## config.mk

```make
export PLATFORM = asap7
export DESIGN_NAME = qam16_upconverter
export DESIGN_NICKNAME = d
export VERILOG_FILES = /design/src/rtl/qam16_upconverter.sv
export SDC_FILE = /design/constraint.sdc
export NUM_CORES = 1
export LEC_CHECK = 0
export BUFFER_PORTS_ARGS = -buffer_cell BUFx4_ASAP7_75t_R
export CAP_MARGIN = 40
export CORE_MARGIN = 2.5
export CORE_UTILIZATION = 45
export CORNER = TC
export DETAILED_ROUTE_END_ITERATION = 6
export GPL_ROUTABILITY_DRIVEN = 0
export GPL_TIMING_DRIVEN = 1
export HOLD_SLACK_MARGIN = 12.0
export SETUP_SLACK_MARGIN = 2.0
export SYNTH_ARGS = -nofsm -noshare
export SYNTH_HDL_FRONTEND = slang
export SYNTH_SLANG_ARGS = --single-unit
```

## constraint.sdc

```tcl
# times in ps, capacitances in fF
create_clock -name CLK -period 2150 [get_ports CLK]
set_clock_uncertainty 15 [all_clocks]
set_input_delay 430 -clock CLK [delete_from_list [all_inputs] [get_ports CLK]]
set_output_delay 430 -clock CLK [all_outputs]
set_load 5 [all_outputs]
```

## src/rtl/qam16_upconverter.sv

```systemverilog
// qam16_upconverter: buffers 16-QAM symbols in a small FIFO, holds each one for SPS
// carrier samples and mixes it as I*cos - Q*sin (rounded, saturated) for the DAC path.
module qam16_upconverter #(
  parameter int DATA_WIDTH = 16,
  parameter int OUT_WIDTH  = 16,
  parameter int SPS        = 8,
  parameter int FIFO_DEPTH = 4
) (
  input  logic                         CLK,
  input  logic                         RST,
  input  logic [3:0]                   SYM_IN,
  input  logic                         SYM_VALID,
  output logic                         SYM_READY,
  input  logic signed [DATA_WIDTH-1:0] COS_IN,
  input  logic signed [DATA_WIDTH-1:0] SIN_IN,
  input  logic                         CARRIER_VALID,
  output logic signed [OUT_WIDTH-1:0]  DOUT,
  output logic                         DOUT_VALID,
  output logic                         SYM_STROBE,
  output logic                         UNDERRUN
);
  localparam int AW   = (FIFO_DEPTH > 1) ? $clog2(FIFO_DEPTH) : 1;
  localparam int CW   = (SPS > 1) ? $clog2(SPS) : 1;
  localparam int PW   = DATA_WIDTH + 3;
  localparam int SUMW = DATA_WIDTH + 4;
  localparam int SW   = DATA_WIDTH + 2;

  localparam logic [AW:0]            FULL_CNT = (AW+1)'(FIFO_DEPTH);
  localparam logic [AW:0]            CNT_ONE  = (AW+1)'(1);
  localparam logic [AW-1:0]          PTR_ONE  = AW'(1);
  localparam logic [CW-1:0]          CNTR_ONE = CW'(1);
  localparam logic [CW-1:0]          CNT_LAST = CW'(SPS - 1);
  localparam logic signed [SUMW-1:0] RND_BIAS = SUMW'(2);
  localparam logic signed [SW-1:0]   SAT_MAX  = {{(SW-OUT_WIDTH+1){1'b0}}, {(OUT_WIDTH-1){1'b1}}};
  localparam logic signed [SW-1:0]   SAT_MIN  = {{(SW-OUT_WIDTH+1){1'b1}}, {(OUT_WIDTH-1){1'b0}}};

  function automatic logic signed [2:0] gray_level(input logic [1:0] g);
    case (g)
      2'b00:   gray_level = 3'sb101;
      2'b01:   gray_level = 3'sb111;
      2'b11:   gray_level = 3'sb001;
      2'b10:   gray_level = 3'sb011;
      default: gray_level = 3'sb000;
    endcase
  endfunction

  logic [3:0]               fifo_mem_q [FIFO_DEPTH];
  logic [AW-1:0]            wr_ptr_q, wr_ptr_d, rd_ptr_q, rd_ptr_d;
  logic [AW:0]              count_q, count_d;
  logic [CW-1:0]            cnt_q, cnt_d;
  logic signed [2:0]        i_lvl_q, i_lvl_d, q_lvl_q, q_lvl_d;
  logic signed [2:0]        i_cur, q_cur;
  logic                     underrun_q, underrun_d;
  logic                     push, pop, boundary, fifo_empty;
  logic [3:0]               head;
  logic signed [PW-1:0]     i_ext, q_ext, cos_ext, sin_ext;
  logic signed [PW-1:0]     prod_i_q, prod_i_d, prod_q_q, prod_q_d;
  logic                     v1_q, v1_d, st1_q, st1_d;
  logic signed [SUMW-1:0]   diff;
  logic signed [SW-1:0]     rnd_q, rnd_d;
  logic                     v2_q, v2_d, st2_q, st2_d;
  logic signed [OUT_WIDTH-1:0] dout_q, dout_d;
  logic                     dout_valid_q, dout_valid_d, sym_strobe_q, sym_strobe_d;

  assign SYM_READY  = (count_q != FULL_CNT) && !RST;
  assign DOUT       = dout_q;
  assign DOUT_VALID = dout_valid_q;
  assign SYM_STROBE = sym_strobe_q;
  assign UNDERRUN   = underrun_q;

  always_comb begin
    fifo_empty = (count_q == '0);
    head       = fifo_mem_q[rd_ptr_q];
    push       = SYM_VALID && SYM_READY;
    boundary   = CARRIER_VALID && (cnt_q == '0);
    pop        = boundary && !fifo_empty;

    wr_ptr_d   = push ? (wr_ptr_q + PTR_ONE) : wr_ptr_q;
    rd_ptr_d   = pop  ? (rd_ptr_q + PTR_ONE) : rd_ptr_q;
    case ({push, pop})
      2'b10:   count_d = count_q + CNT_ONE;
      2'b01:   count_d = count_q - CNT_ONE;
      default: count_d = count_q;
    endcase

    // The symbol taking effect at a boundary drives this very sample, not the next.
    i_cur      = i_lvl_q;
    q_cur      = q_lvl_q;
    underrun_d = underrun_q;
    if (boundary) begin
      if (!fifo_empty) begin
        i_cur = gray_level(head[3:2]);
        q_cur = gray_level(head[1:0]);
      end else begin
        i_cur      = 3'sb000;
        q_cur      = 3'sb000;
        underrun_d = 1'b1;
      end
    end

    cnt_d   = cnt_q;
    i_lvl_d = i_lvl_q;
    q_lvl_d = q_lvl_q;
    if (CARRIER_VALID) begin
      cnt_d   = (cnt_q == CNT_LAST) ? '0 : (cnt_q + CNTR_ONE);
      i_lvl_d = i_cur;
      q_lvl_d = q_cur;
    end

    i_ext    = {{DATA_WIDTH{i_cur[2]}}, i_cur};
    q_ext    = {{DATA_WIDTH{q_cur[2]}}, q_cur};
    cos_ext  = {{3{COS_IN[DATA_WIDTH-1]}}, COS_IN};
    sin_ext  = {{3{SIN_IN[DATA_WIDTH-1]}}, SIN_IN};
    v1_d     = CARRIER_VALID;
    st1_d    = boundary;
    prod_i_d = prod_i_q;
    prod_q_d = prod_q_q;
    if (CARRIER_VALID) begin
      prod_i_d = i_ext * cos_ext;
      prod_q_d = q_ext * sin_ext;
    end

    // Bias and drop the two fraction bits together so only the kept bits are registered.
    diff  = {prod_i_q[PW-1], prod_i_q} - {prod_q_q[PW-1], prod_q_q};
    v2_d  = v1_q;
    st2_d = st1_q;
    rnd_d = rnd_q;
    if (v1_q) begin
      rnd_d = SW'((diff + RND_BIAS) >>> 2);
    end

    dout_valid_d = v2_q;
    sym_strobe_d = st2_q;
    dout_d       = dout_q;
    if (v2_q) begin
      if (rnd_q > SAT_MAX) begin
        dout_d = SAT_MAX[OUT_WIDTH-1:0];
      end else if (rnd_q < SAT_MIN) begin
        dout_d = SAT_MIN[OUT_WIDTH-1:0];
      end else begin
        dout_d = rnd_q[OUT_WIDTH-1:0];
      end
    end
  end

  always_ff @(posedge CLK) begin
    if (push) begin
      fifo_mem_q[wr_ptr_q] <= SYM_IN;
    end
  end

  always_ff @(posedge CLK) begin
    if (RST) begin
      wr_ptr_q     <= '0;
      rd_ptr_q     <= '0;
      count_q      <= '0;
      cnt_q        <= '0;
      i_lvl_q      <= 3'sb000;
      q_lvl_q      <= 3'sb000;
      underrun_q   <= 1'b0;
      prod_i_q     <= '0;
      prod_q_q     <= '0;
      v1_q         <= 1'b0;
      st1_q        <= 1'b0;
      rnd_q        <= '0;
      v2_q         <= 1'b0;
      st2_q        <= 1'b0;
      dout_q       <= '0;
      dout_valid_q <= 1'b0;
      sym_strobe_q <= 1'b0;
    end else begin
      wr_ptr_q     <= wr_ptr_d;
      rd_ptr_q     <= rd_ptr_d;
      count_q      <= count_d;
      cnt_q        <= cnt_d;
      i_lvl_q      <= i_lvl_d;
      q_lvl_q      <= q_lvl_d;
      underrun_q   <= underrun_d;
      prod_i_q     <= prod_i_d;
      prod_q_q     <= prod_q_d;
      v1_q         <= v1_d;
      st1_q        <= st1_d;
      rnd_q        <= rnd_d;
      v2_q         <= v2_d;
      st2_q        <= st2_d;
      dout_q       <= dout_d;
      dout_valid_q <= dout_valid_d;
      sym_strobe_q <= sym_strobe_d;
    end
  end
endmodule

```

==> flow_summary.json, run 1 <==
{
  "worstHoldStart": "st2_q",
  "hold_path.class": "flip-flop to flip-flop",
  "ys_seq_area_share_pct": 25.2,
  "drt-initial-drc-count": 219,
  "yosysTopAreaCell": "DFFHQNx1",
  "cts_made_buffers": 17,
  "rrSetupSlack_ps": 1348,
  "dr_wl_m3_um": 1130,
  "syn2layout_area_growth_pct": 9.52,
  "grt_pass1_vias": 7778,
  "clock_latency_ps": 85,
  "cts_root_buf": "BUFx4",
  "dpl.hpwl_um": 1830,
  "endpoint_kind": "flip-flop",
  "netlist.area_leader.share_pct": 25.2,
  "register_area_um2": 33.0,
  "leakage_nw": 130,
  "drt_pass1_iterations": 4,
  "m4_length_um": 163,
  "crit_fanout": 36,
  "gr-total-overflow": 0,
  "r2r-start": "cnt_q[0]",
  "arrival_ps": 1203,
  "ctsResizeCount": 0,
  "max_stage_delay_ps": 124,
  "slew_violations": 0,
  "rsz0062_at_grt": "no",
  "holdWs_ps": 34.1,
  "worst_path_max_delay_cell": "FAx1",
  "critPathRequiredTime_ps": 2199,
  "initial_core_util_pct": 46.0,
  "rr_endpoint": "prod_q_q[17]",
  "start_kind": "input port",
  "antenna_cells": 0,
  "r2r_cells": 17,
  "fin_crit_sh_pct": 53.7,
  "syn_nets": 1106,
  "die_width_um": 22.0,
  "relSlewSlack_pct": 40.8,
  "tns_ps": 0,
  "grt_max_degree": 67,
  "ys_ff_latch": 113,
  "clockBufferDepth": 2,
  "finalSetupViolations": 0,
  "startpoint": "CARRIER_VALID",
  "grt_usage_pct": 5.79,
  "ys_types": 42,
  "num_rows": 62,
  "drc": 0,
  "status": "finished clean",
  "ys_warn_count": 1,
  "vias": 8302,
  "drv_cap": 0,
  "hold_viol": 0,
  "criticalPathCategory": "input port to flip-flop",
  "grt_pass1_wl_um": 3720,
  "port_buffers": 59,
  "dpl_cell_area_um2": 138,
  "cts.sinks": 113,
  "powerDensity_mw_per_mm2": 1930,
  "fp.dieH_um": 22.0,
  "die_area_um2": 486,
  "cts_max_level": 4,
  "clock.fmax_ghz": 0.867,
  "endpoint": "prod_q_q[17]",
  "synth_area_um2": 131,
  "core_um2": 284,
  "clk_pin_slew_worst_paths_ps": 15,
  "n_fill_cell": 1506,
  "final_area_um2": 143,
  "syn_inst": 1027,
  "postCtsHoldBufs": 0,
  "worstMarginPinSlew_ps": 189,
  "synth_area_leaders": "DFFHQNx1 (25%), NAND2x1 (8.2%), XOR2x2 (8.0%)",
  "crit_chain": "BUFx4 -> AND4x1 -> OAI21x1 -> INVx2 -> AND3x1 -> AO21x1 -> NAND2x1 -> FAx1 -> XOR2x2 -> FAx1 -> INVx1 -> AO221x1 -> AO211x2 -> AO31x2 -> AO32x1 -> XOR2x1 -> AO21x1 -> AND2x2",
  "antenna_left": 0,
  "viasPerCell": 6.89,
  "avgRoutedWirePerCell_um": 1.89,
  "wirelength_um": 2270,
  "synth_area_per_cell_um2": 0.127,
  "cts_tree": "done",
  "ir_drop_mv": 0.800,
  "layout-drive-gt1-share_pct": 42.7,
  "period_minus_slack_ps": 1154,
  "wl_m2_um": 912,
  "multiInputGateArea_um2": 89.9,
  "io_pins": 60,
  "fin_nets": 1147,
  "post-cts-setup-buffer-count": 0
}
==> area by class of cell <==
class	instances	area share (%)
multi-input cells	772	62.8
clock inverters	9	0.550
repair buffers	64	4.64
flip-flops and latches	113	23.0
well taps	124	2.53
inverters	100	3.09
clock buffers	23	3.35
==> metrics by stage <==
stage               total power, mW  instances  worst slack, ps  utilization (%)
global route                  0.285       1205              960             50.4
CTS                           0.277       1205              998             50.4
floorplan                     0.188       1027             1047                -
finish                        0.276       1205              996             50.4
global placement              0.200       1171              934             48.3
detailed placement            0.200       1173              913             48.4
==> metal layers <==
metal	vias up	track usage [%]	part of all wire [%]
M1	3430	-	-
M4	63	2.06	7.2
M2	4524	12.7	40
M7	-	0	0
M6	0	0	0
M5	0	1.55	3.1
M3	285	11.8	50
==> cell usage after synthesis, drive strengths merged <==
cell type  count
AO22          12
AOI21         14
BUF           42
AO21          65
AO211          2
AND2          74
NAND3          1
AO31           4
AOI221         1
OA31           2
OAI22          6
XNOR2         60
OA21          20
OR5            3
OAI21         29
OR2           36
NOR2          47
INV          100
AOI22          2
OA211         64
AO221          8
MAJ           33
AO32          10
DFFHQN       113
AND3          20
OR3           14
FA            39
AND4          11
AOI211         2
OA22           1
XOR2          66
NAND2        122
OR4            4
==> power breakdown <==
part	switching (mW)	leakage (nW)	internal, mW
Combinational	0.0561	96.5	0.0597
Clock	0.0294	8.13	0.0485
Sequential	0.00737	25.3	0.0744
Total	0.0929	130	0.183
==> worst min-delay path by stage <==
stage            endpoint  slack (ps)  cells after the start
6_report       SYM_STROBE          34                      1
5_1_grt        SYM_STROBE          37                      1
4_1_cts        SYM_STROBE          35                      1
3_5_place_dp   SYM_STROBE          35                      1
3_3_place_gp   SYM_STROBE          34                      1
2_1_floorplan  SYM_STROBE          34                      1
==> critical path, delay by kind of cell <==
family          cells  cell delay (ps)
xor+xnor            2               87
buf+inv             3               94
compound gates      7              278
simple gates        4              154
fa+ha+maj           2              148
==> cells in the final DEF, fill, tap and decap left out, types with 20 or more instances in the layout <==
master and instances:
OA211x2 64, AO21x1 63, XOR2x2 65, OA21x2 20, MAJx2 33, INVx1 97
DFFHQNx1 113, FAx1 39, AND2x2 74, NOR2x1 47, OR2x2 36, BUFx4 60
OAI21x1 29, NAND2x1 122, XNOR2x2 56, AND3x1 20
==> state kept, by name (all words and copies together) (netlist names), named ones only <==
register      flops
SYM_STROBE        1
st2_q             1
i_lvl_q           3
prod_i_q         19
cnt_q             3
rnd_q            18
count_q           3
wr_ptr_q          2
st1_q             1
fifo_mem_q       16
UNDERRUN          1
DOUT_VALID        1
dout_valid_d      1
v1_q              1
rd_ptr_q          2
q_lvl_q           3
prod_q_q         19
DOUT             16
==> logic make-up (layout without fill, tap and decap cells) <==
group	Yosys count	count (layout)	synth area share, %
xor+xnor	126	126	15.5
fa+ha+maj	72	72	9.41
flops	113	113	25.2
compound gates	242	242	21.3
buf+inv	142	196	5.98
simple gates	332	332	22.5
Note: power is estimated with default switching activity, not from simulation.
==> inputs of run 2 (changes only) <==
Clock period 2150 ps to 1155 ps, I/O delays scaled along.
==> flow_summary.json, run 2 (same netlist as run 1, synthesis figures left out) <==
{
  "status": "finished clean",
  "layout.cells.non_filler": 1207,
  "gr-total-overflow": 0,
  "relSlewSlack_pct": 45.0,
  "grt_usage_pct": 5.82,
  "num_rows": 62,
  "hold-path-cell-count": 1,
  "vias": 8292,
  "min_to": "SYM_STROBE",
  "cts_tree": "done",
  "grt_pass1_vias": 7864,
  "period_minus_slack_ps": 915,
  "antenna_left": 0,
  "worstMarginPinSlew_ps": 176,
  "finalSetupViolations": 0,
  "seqPwrFrac_pct": 28.6,
  "slew_violations": 0,
  "dpl_cell_area_um2": 138,
  "layout-drive-gt1-share_pct": 42.8,
  "avgRoutedWirePerCell_um": 1.89,
  "p_sw_share_pct": 33.1,
  "holdWs_ps": 34.0,
  "pre_cts_slack_ps": 162,
  "power_uw": 533,
  "p_sw_uw": 176,
  "final_util_pct": 50.8,
  "n_fill_cell": 1503,
  "cts_made_buffers": 17,
  "tns_ps": 0,
  "post-cts-setup-buffer-count": 0,
  "cts_max_level": 4,
  "rsz0062_at_grt": "no",
  "clock.fmax_ghz": 1.09,
  "dpl.hpwl_um": 1860,
  "hold_path.class": "flip-flop to flip-flop",
  "antenna_cells": 0,
  "top_regs": "prod_i_q x19, prod_q_q x19, rnd_q x18",
  "power_frac_clock_pct": 30.9,
  "startpoint": "CARRIER_VALID",
  "arrival_ps": 963,
  "rrSetupSlack_ps": 397,
  "final_cell_mix": "NAND2x1 (122), DFFHQNx1 (113), INVx1 (97), AND2x2 (74), XOR2x2 (65)",
  "syn2layout_area_growth_pct": 10.3,
  "worstHoldStart": "st2_q",
  "endpoint_kind": "flip-flop",
  "grt_max_degree": 50,
  "dr_wl_m3_um": 1150,
  "p_comb_share_pct": 40.6,
  "criticalPathCategory": "input port to flip-flop",
  "dp.cells": 1175,
  "layout_commonest_cell": "NAND2x1",
  "cts_root_buf": "BUFx4",
  "leakage_nw": 132,
  "drv_cap": 0,
  "critPathRequiredTime_ps": 1204,
  "die_area_um2": 486,
  "clk_pin_slew_worst_paths_ps": 15,
  "cts.sinks": 113,
  "crit_fanout": 36,
  "fin_nets": 1149,
  "m4_length_um": 139,
  "ir_drop_mv": 1.25,
  "drt_pass1_iterations": 3,
  "fp.dieH_um": 22.0,
  "r2r-start": "cnt_q[0]",
  "postCtsHoldBufs": 0,
  "setup_slack_ps": 240,
  "drt-initial-drc-count": 194,
  "clockBufferDepth": 2,
  "intPower_uw": 356,
  "viasPerCell": 6.87,
  "top_layer": "M5",
  "grt_pass1_wl_um": 3760,
  "initial_core_util_pct": 46.0,
  "io_pins": 60,
  "drc": 0,
  "port_buffers": 59,
  "wirelength_um": 2290,
  "start_kind": "input port",
  "core_um2": 284,
  "clock_latency_ps": 84,
  "wl_m2_um": 936,
  "ctsResizeCount": 0,
  "hold_viol": 0,
  "r2r_cells": 18,
  "final_area_um2": 144,
  "die_width_um": 22.0,
  "powerDensity_mw_per_mm2": 3700,
  "fin_crit_sh_pct": 79.2,
  "rr_endpoint": "prod_q_q[17]"
}
[run 2: cell count changes in the layout (fill, tap and decap cells not counted)]
| cell | before | now |
|---|---|---|
| BUFx3 | 3 | 6 |
| BUFx2 | 2 | 0 |
| BUFx6f | 1 | 0 |
| INVx3 | 5 | 2 |
| INVx6 | 1 | 3 |
| BUFx24 | 2 | 4 |
| INVx5 | 3 | 4 |
[run 2: metal layers]
metal | vias to the layer above | track usage (%)
M7 | - | 0
M6 | 0 | 0
M5 | 0 | 1.32
M4 | 54 | 1.80
M3 | 219 | 12.1
M2 | 4584 | 12.9
M1 | 3435 | -
[run 2: final cells by class]
type                       count  area (um^2)  area share, %
timing repair buffer          66         6.75           4.69
multi-input combinational    772         89.9           62.4
inverter                     100         4.42           3.07
clock buffer                  23         5.53           3.84
tap                          124         3.62           2.51
sequential                   113         33.0           22.9
clock inverter                 9        0.904          0.627
[run 2: power by group through the flow]
| stage | combinational, mW | sequential [mW] | clock, mW |
|---|---|---|---|
| 2_1_floorplan | 0.196 | 0.153 | 0 |
| 6_report | 0.216 | 0.152 | 0.164 |
| 4_1_cts | 0.218 | 0.152 | 0.166 |
| 5_1_grt | 0.227 | 0.153 | 0.170 |
| 3_3_place_gp | 0.216 | 0.156 | 0 |
| 3_5_place_dp | 0.217 | 0.156 | 0 |
[run 2: critical path, stage by stage]
cell and delay [ps]:
BUFx4 47, AND4x1 71, OAI21x1 53, INVx2 28, AND3x1 32, AO21x1 17
BUFx3 37, NAND2x1 22, FAx1 119, XOR2x2 62, FAx1 24, INVx1 17
AO221x1 30, AO211x2 33, AO31x2 25, AO32x1 35, XOR2x1 25, AO21x1 20
AND2x2 19
[run 2: worst max-delay path by stage]
stage	endpoint	slack, ps
global placement	prod_q_q[17]	180
detailed placement	prod_q_q[17]	162
global route	prod_q_q[17]	214
floorplan	prod_q_q[17]	251
finish	prod_q_q[17]	240
CTS	prod_q_q[17]	248
==> inputs of run 3 (changes only) <==
Settings changed: PLACE_DENSITY from default to 0.66.
Clock period 1155 ps to 740 ps, I/O delays scaled along.
==> flow_summary.json, run 3 (same netlist as run 1, synthesis figures left out) <==
{
  "gr-usage-m4_pct": 1.84,
  "power_frac_clock_pct": 28.6,
  "tns_ps": 0,
  "worstMarginPinSlew_ps": 158,
  "clock_latency_ps": 85,
  "cts_made_buffers": 17,
  "gr-total-overflow": 0,
  "initial_core_util_pct": 46.0,
  "finalSetupViolations": 0,
  "num_rows": 62,
  "cts_tree": "done",
  "p_sw_share_pct": 33.8,
  "rsz0062_at_grt": "no",
  "cts_root_buf": "BUFx4",
  "core_um2": 284,
  "drt_pass1_iterations": 4,
  "cts_max_level": 4,
  "start_kind": "flip-flop",
  "slew_violations": 0,
  "period_minus_slack_ps": 706,
  "vias": 8631,
  "grt_pass1_wl_um": 3820,
  "worst_path_max_delay_cell": "FAx1",
  "dp.cells": 1217,
  "fin_crit_sh_pct": 95.4,
  "antenna_cells": 0,
  "syn2layout_area_growth_pct": 13.1,
  "grt_max_degree": 42,
  "grt.busiest_layer": "M2",
  "holdWs_ps": 33.6,
  "intPower_uw": 547,
  "antenna_left": 0,
  "die_width_um": 22.0,
  "post-cts-setup-buffer-count": 0,
  "layout.cells.non_filler": 1249,
  "avgRoutedWirePerCell_um": 1.83,
  "grt_pass1_vias": 8167,
  "drc": 0,
  "p_sw_uw": 279,
  "top_regs": "prod_i_q x19, prod_q_q x19, rnd_q x18",
  "postCtsHoldBufs": 0,
  "critPathRequiredTime_ps": 791,
  "status": "finished clean",
  "use_m3_pct": 12.2,
  "final_util_pct": 52.0,
  "dpl.hpwl_um": 1880,
  "fp.dieH_um": 22.0,
  "layout_commonest_cell": "NAND2x1",
  "arrival_ps": 757,
  "hold_viol": 0,
  "clockBufferDepth": 2,
  "drv_cap": 0,
  "die_area_um2": 486,
  "leakage_nw": 138,
  "ctsResizeCount": 0,
  "criticalPathCategory": "flip-flop to flip-flop",
  "path_delay_family": "compound AO/OA/AOI/OAI gates",
  "relSlewSlack_pct": 50.7,
  "final_cell_mix": "NAND2x1 (120), DFFHQNx1 (113), INVx1 (97), AND2x2 (74), XOR2x2 (65)",
  "grt_usage_pct": 5.85,
  "crit_fanout": 10,
  "max_stage_delay_ps": 114,
  "drt-initial-drc-count": 171,
  "ir_drop_mv": 2.03,
  "crit_chain": "BUFx3 -> NAND2x1 -> OA211x2 -> OR4x1 -> AND3x1 -> AO21x1 -> BUFx6f -> NAND2x1 -> FAx1 -> XOR2x2 -> AND2x2 -> AO31x2 -> OA211x2 -> AO22x1 -> AO21x1 -> XNOR2x2 -> AOI21x1",
  "layout-drive-gt1-share_pct": 45.2,
  "viasPerCell": 6.91,
  "m2_usage_pct": 12.7,
  "seqPwrFrac_pct": 28.7,
  "hold_path.class": "flip-flop to flip-flop",
  "clock.fmax_ghz": 1.42,
  "io_pins": 60,
  "endpoint_kind": "flip-flop",
  "cts.sinks": 113,
  "p_comb_share_pct": 42.7,
  "clk_pin_slew_worst_paths_ps": 16,
  "powerDensity_mw_per_mm2": 5590,
  "wirelength_um": 2280,
  "port_buffers": 59,
  "fin_nets": 1191,
  "path_buf_inv": 2
}
run 3: power groups by stage:
stage	Sequential, mW	Combinational (mW)	Clock (mW)
after floorplan	0.239	0.309	0
after global routing	0.239	0.370	0.244
after CTS	0.238	0.355	0.238
final	0.237	0.353	0.236
after detailed placement	0.243	0.353	0
after global placement	0.243	0.352	0
run 3: cell type report:
type | count | area, um^2
inverter | 100 | 4.42
fill | 1490 | 136
timing repair buffer | 108 | 10.5
tap | 124 | 3.62
multi-input combinational | 772 | 90.0
clock inverter | 9 | 1.37
clock buffer | 23 | 4.88
sequential | 113 | 33.0
run 3: worst paths after layout:
path              startpoint  slack [ps]      endpoint  cells after the start
hold reg to reg        st2_q          34    SYM_STROBE                      1
setup reg to reg   flip-flop          34  prod_q_q[16]                     17
setup / recovery   flip-flop          34  prod_q_q[16]                     17
hold / removal         st2_q          34    SYM_STROBE                      1
run 3: metal layers:
metal,routed length (um),vias up
M7,0,-
M6,0,0
M5,68,0
M4,148,57
M3,1140,270
M2,919,4787
M1,-,3517
run 3: per-stage QoR:
stage / instance area, um^2 / setup slack, ps / power, mW
after floorplan: 131 / -43.0 / 0.548
after CTS: 148 / 35.8 / 0.830
after global placement: 141 / -1.87 / 0.595
after detailed placement: 141 / -12.1 / 0.597
final: 148 / 34.3 / 0.826
after global routing: 148 / 10.3 / 0.853
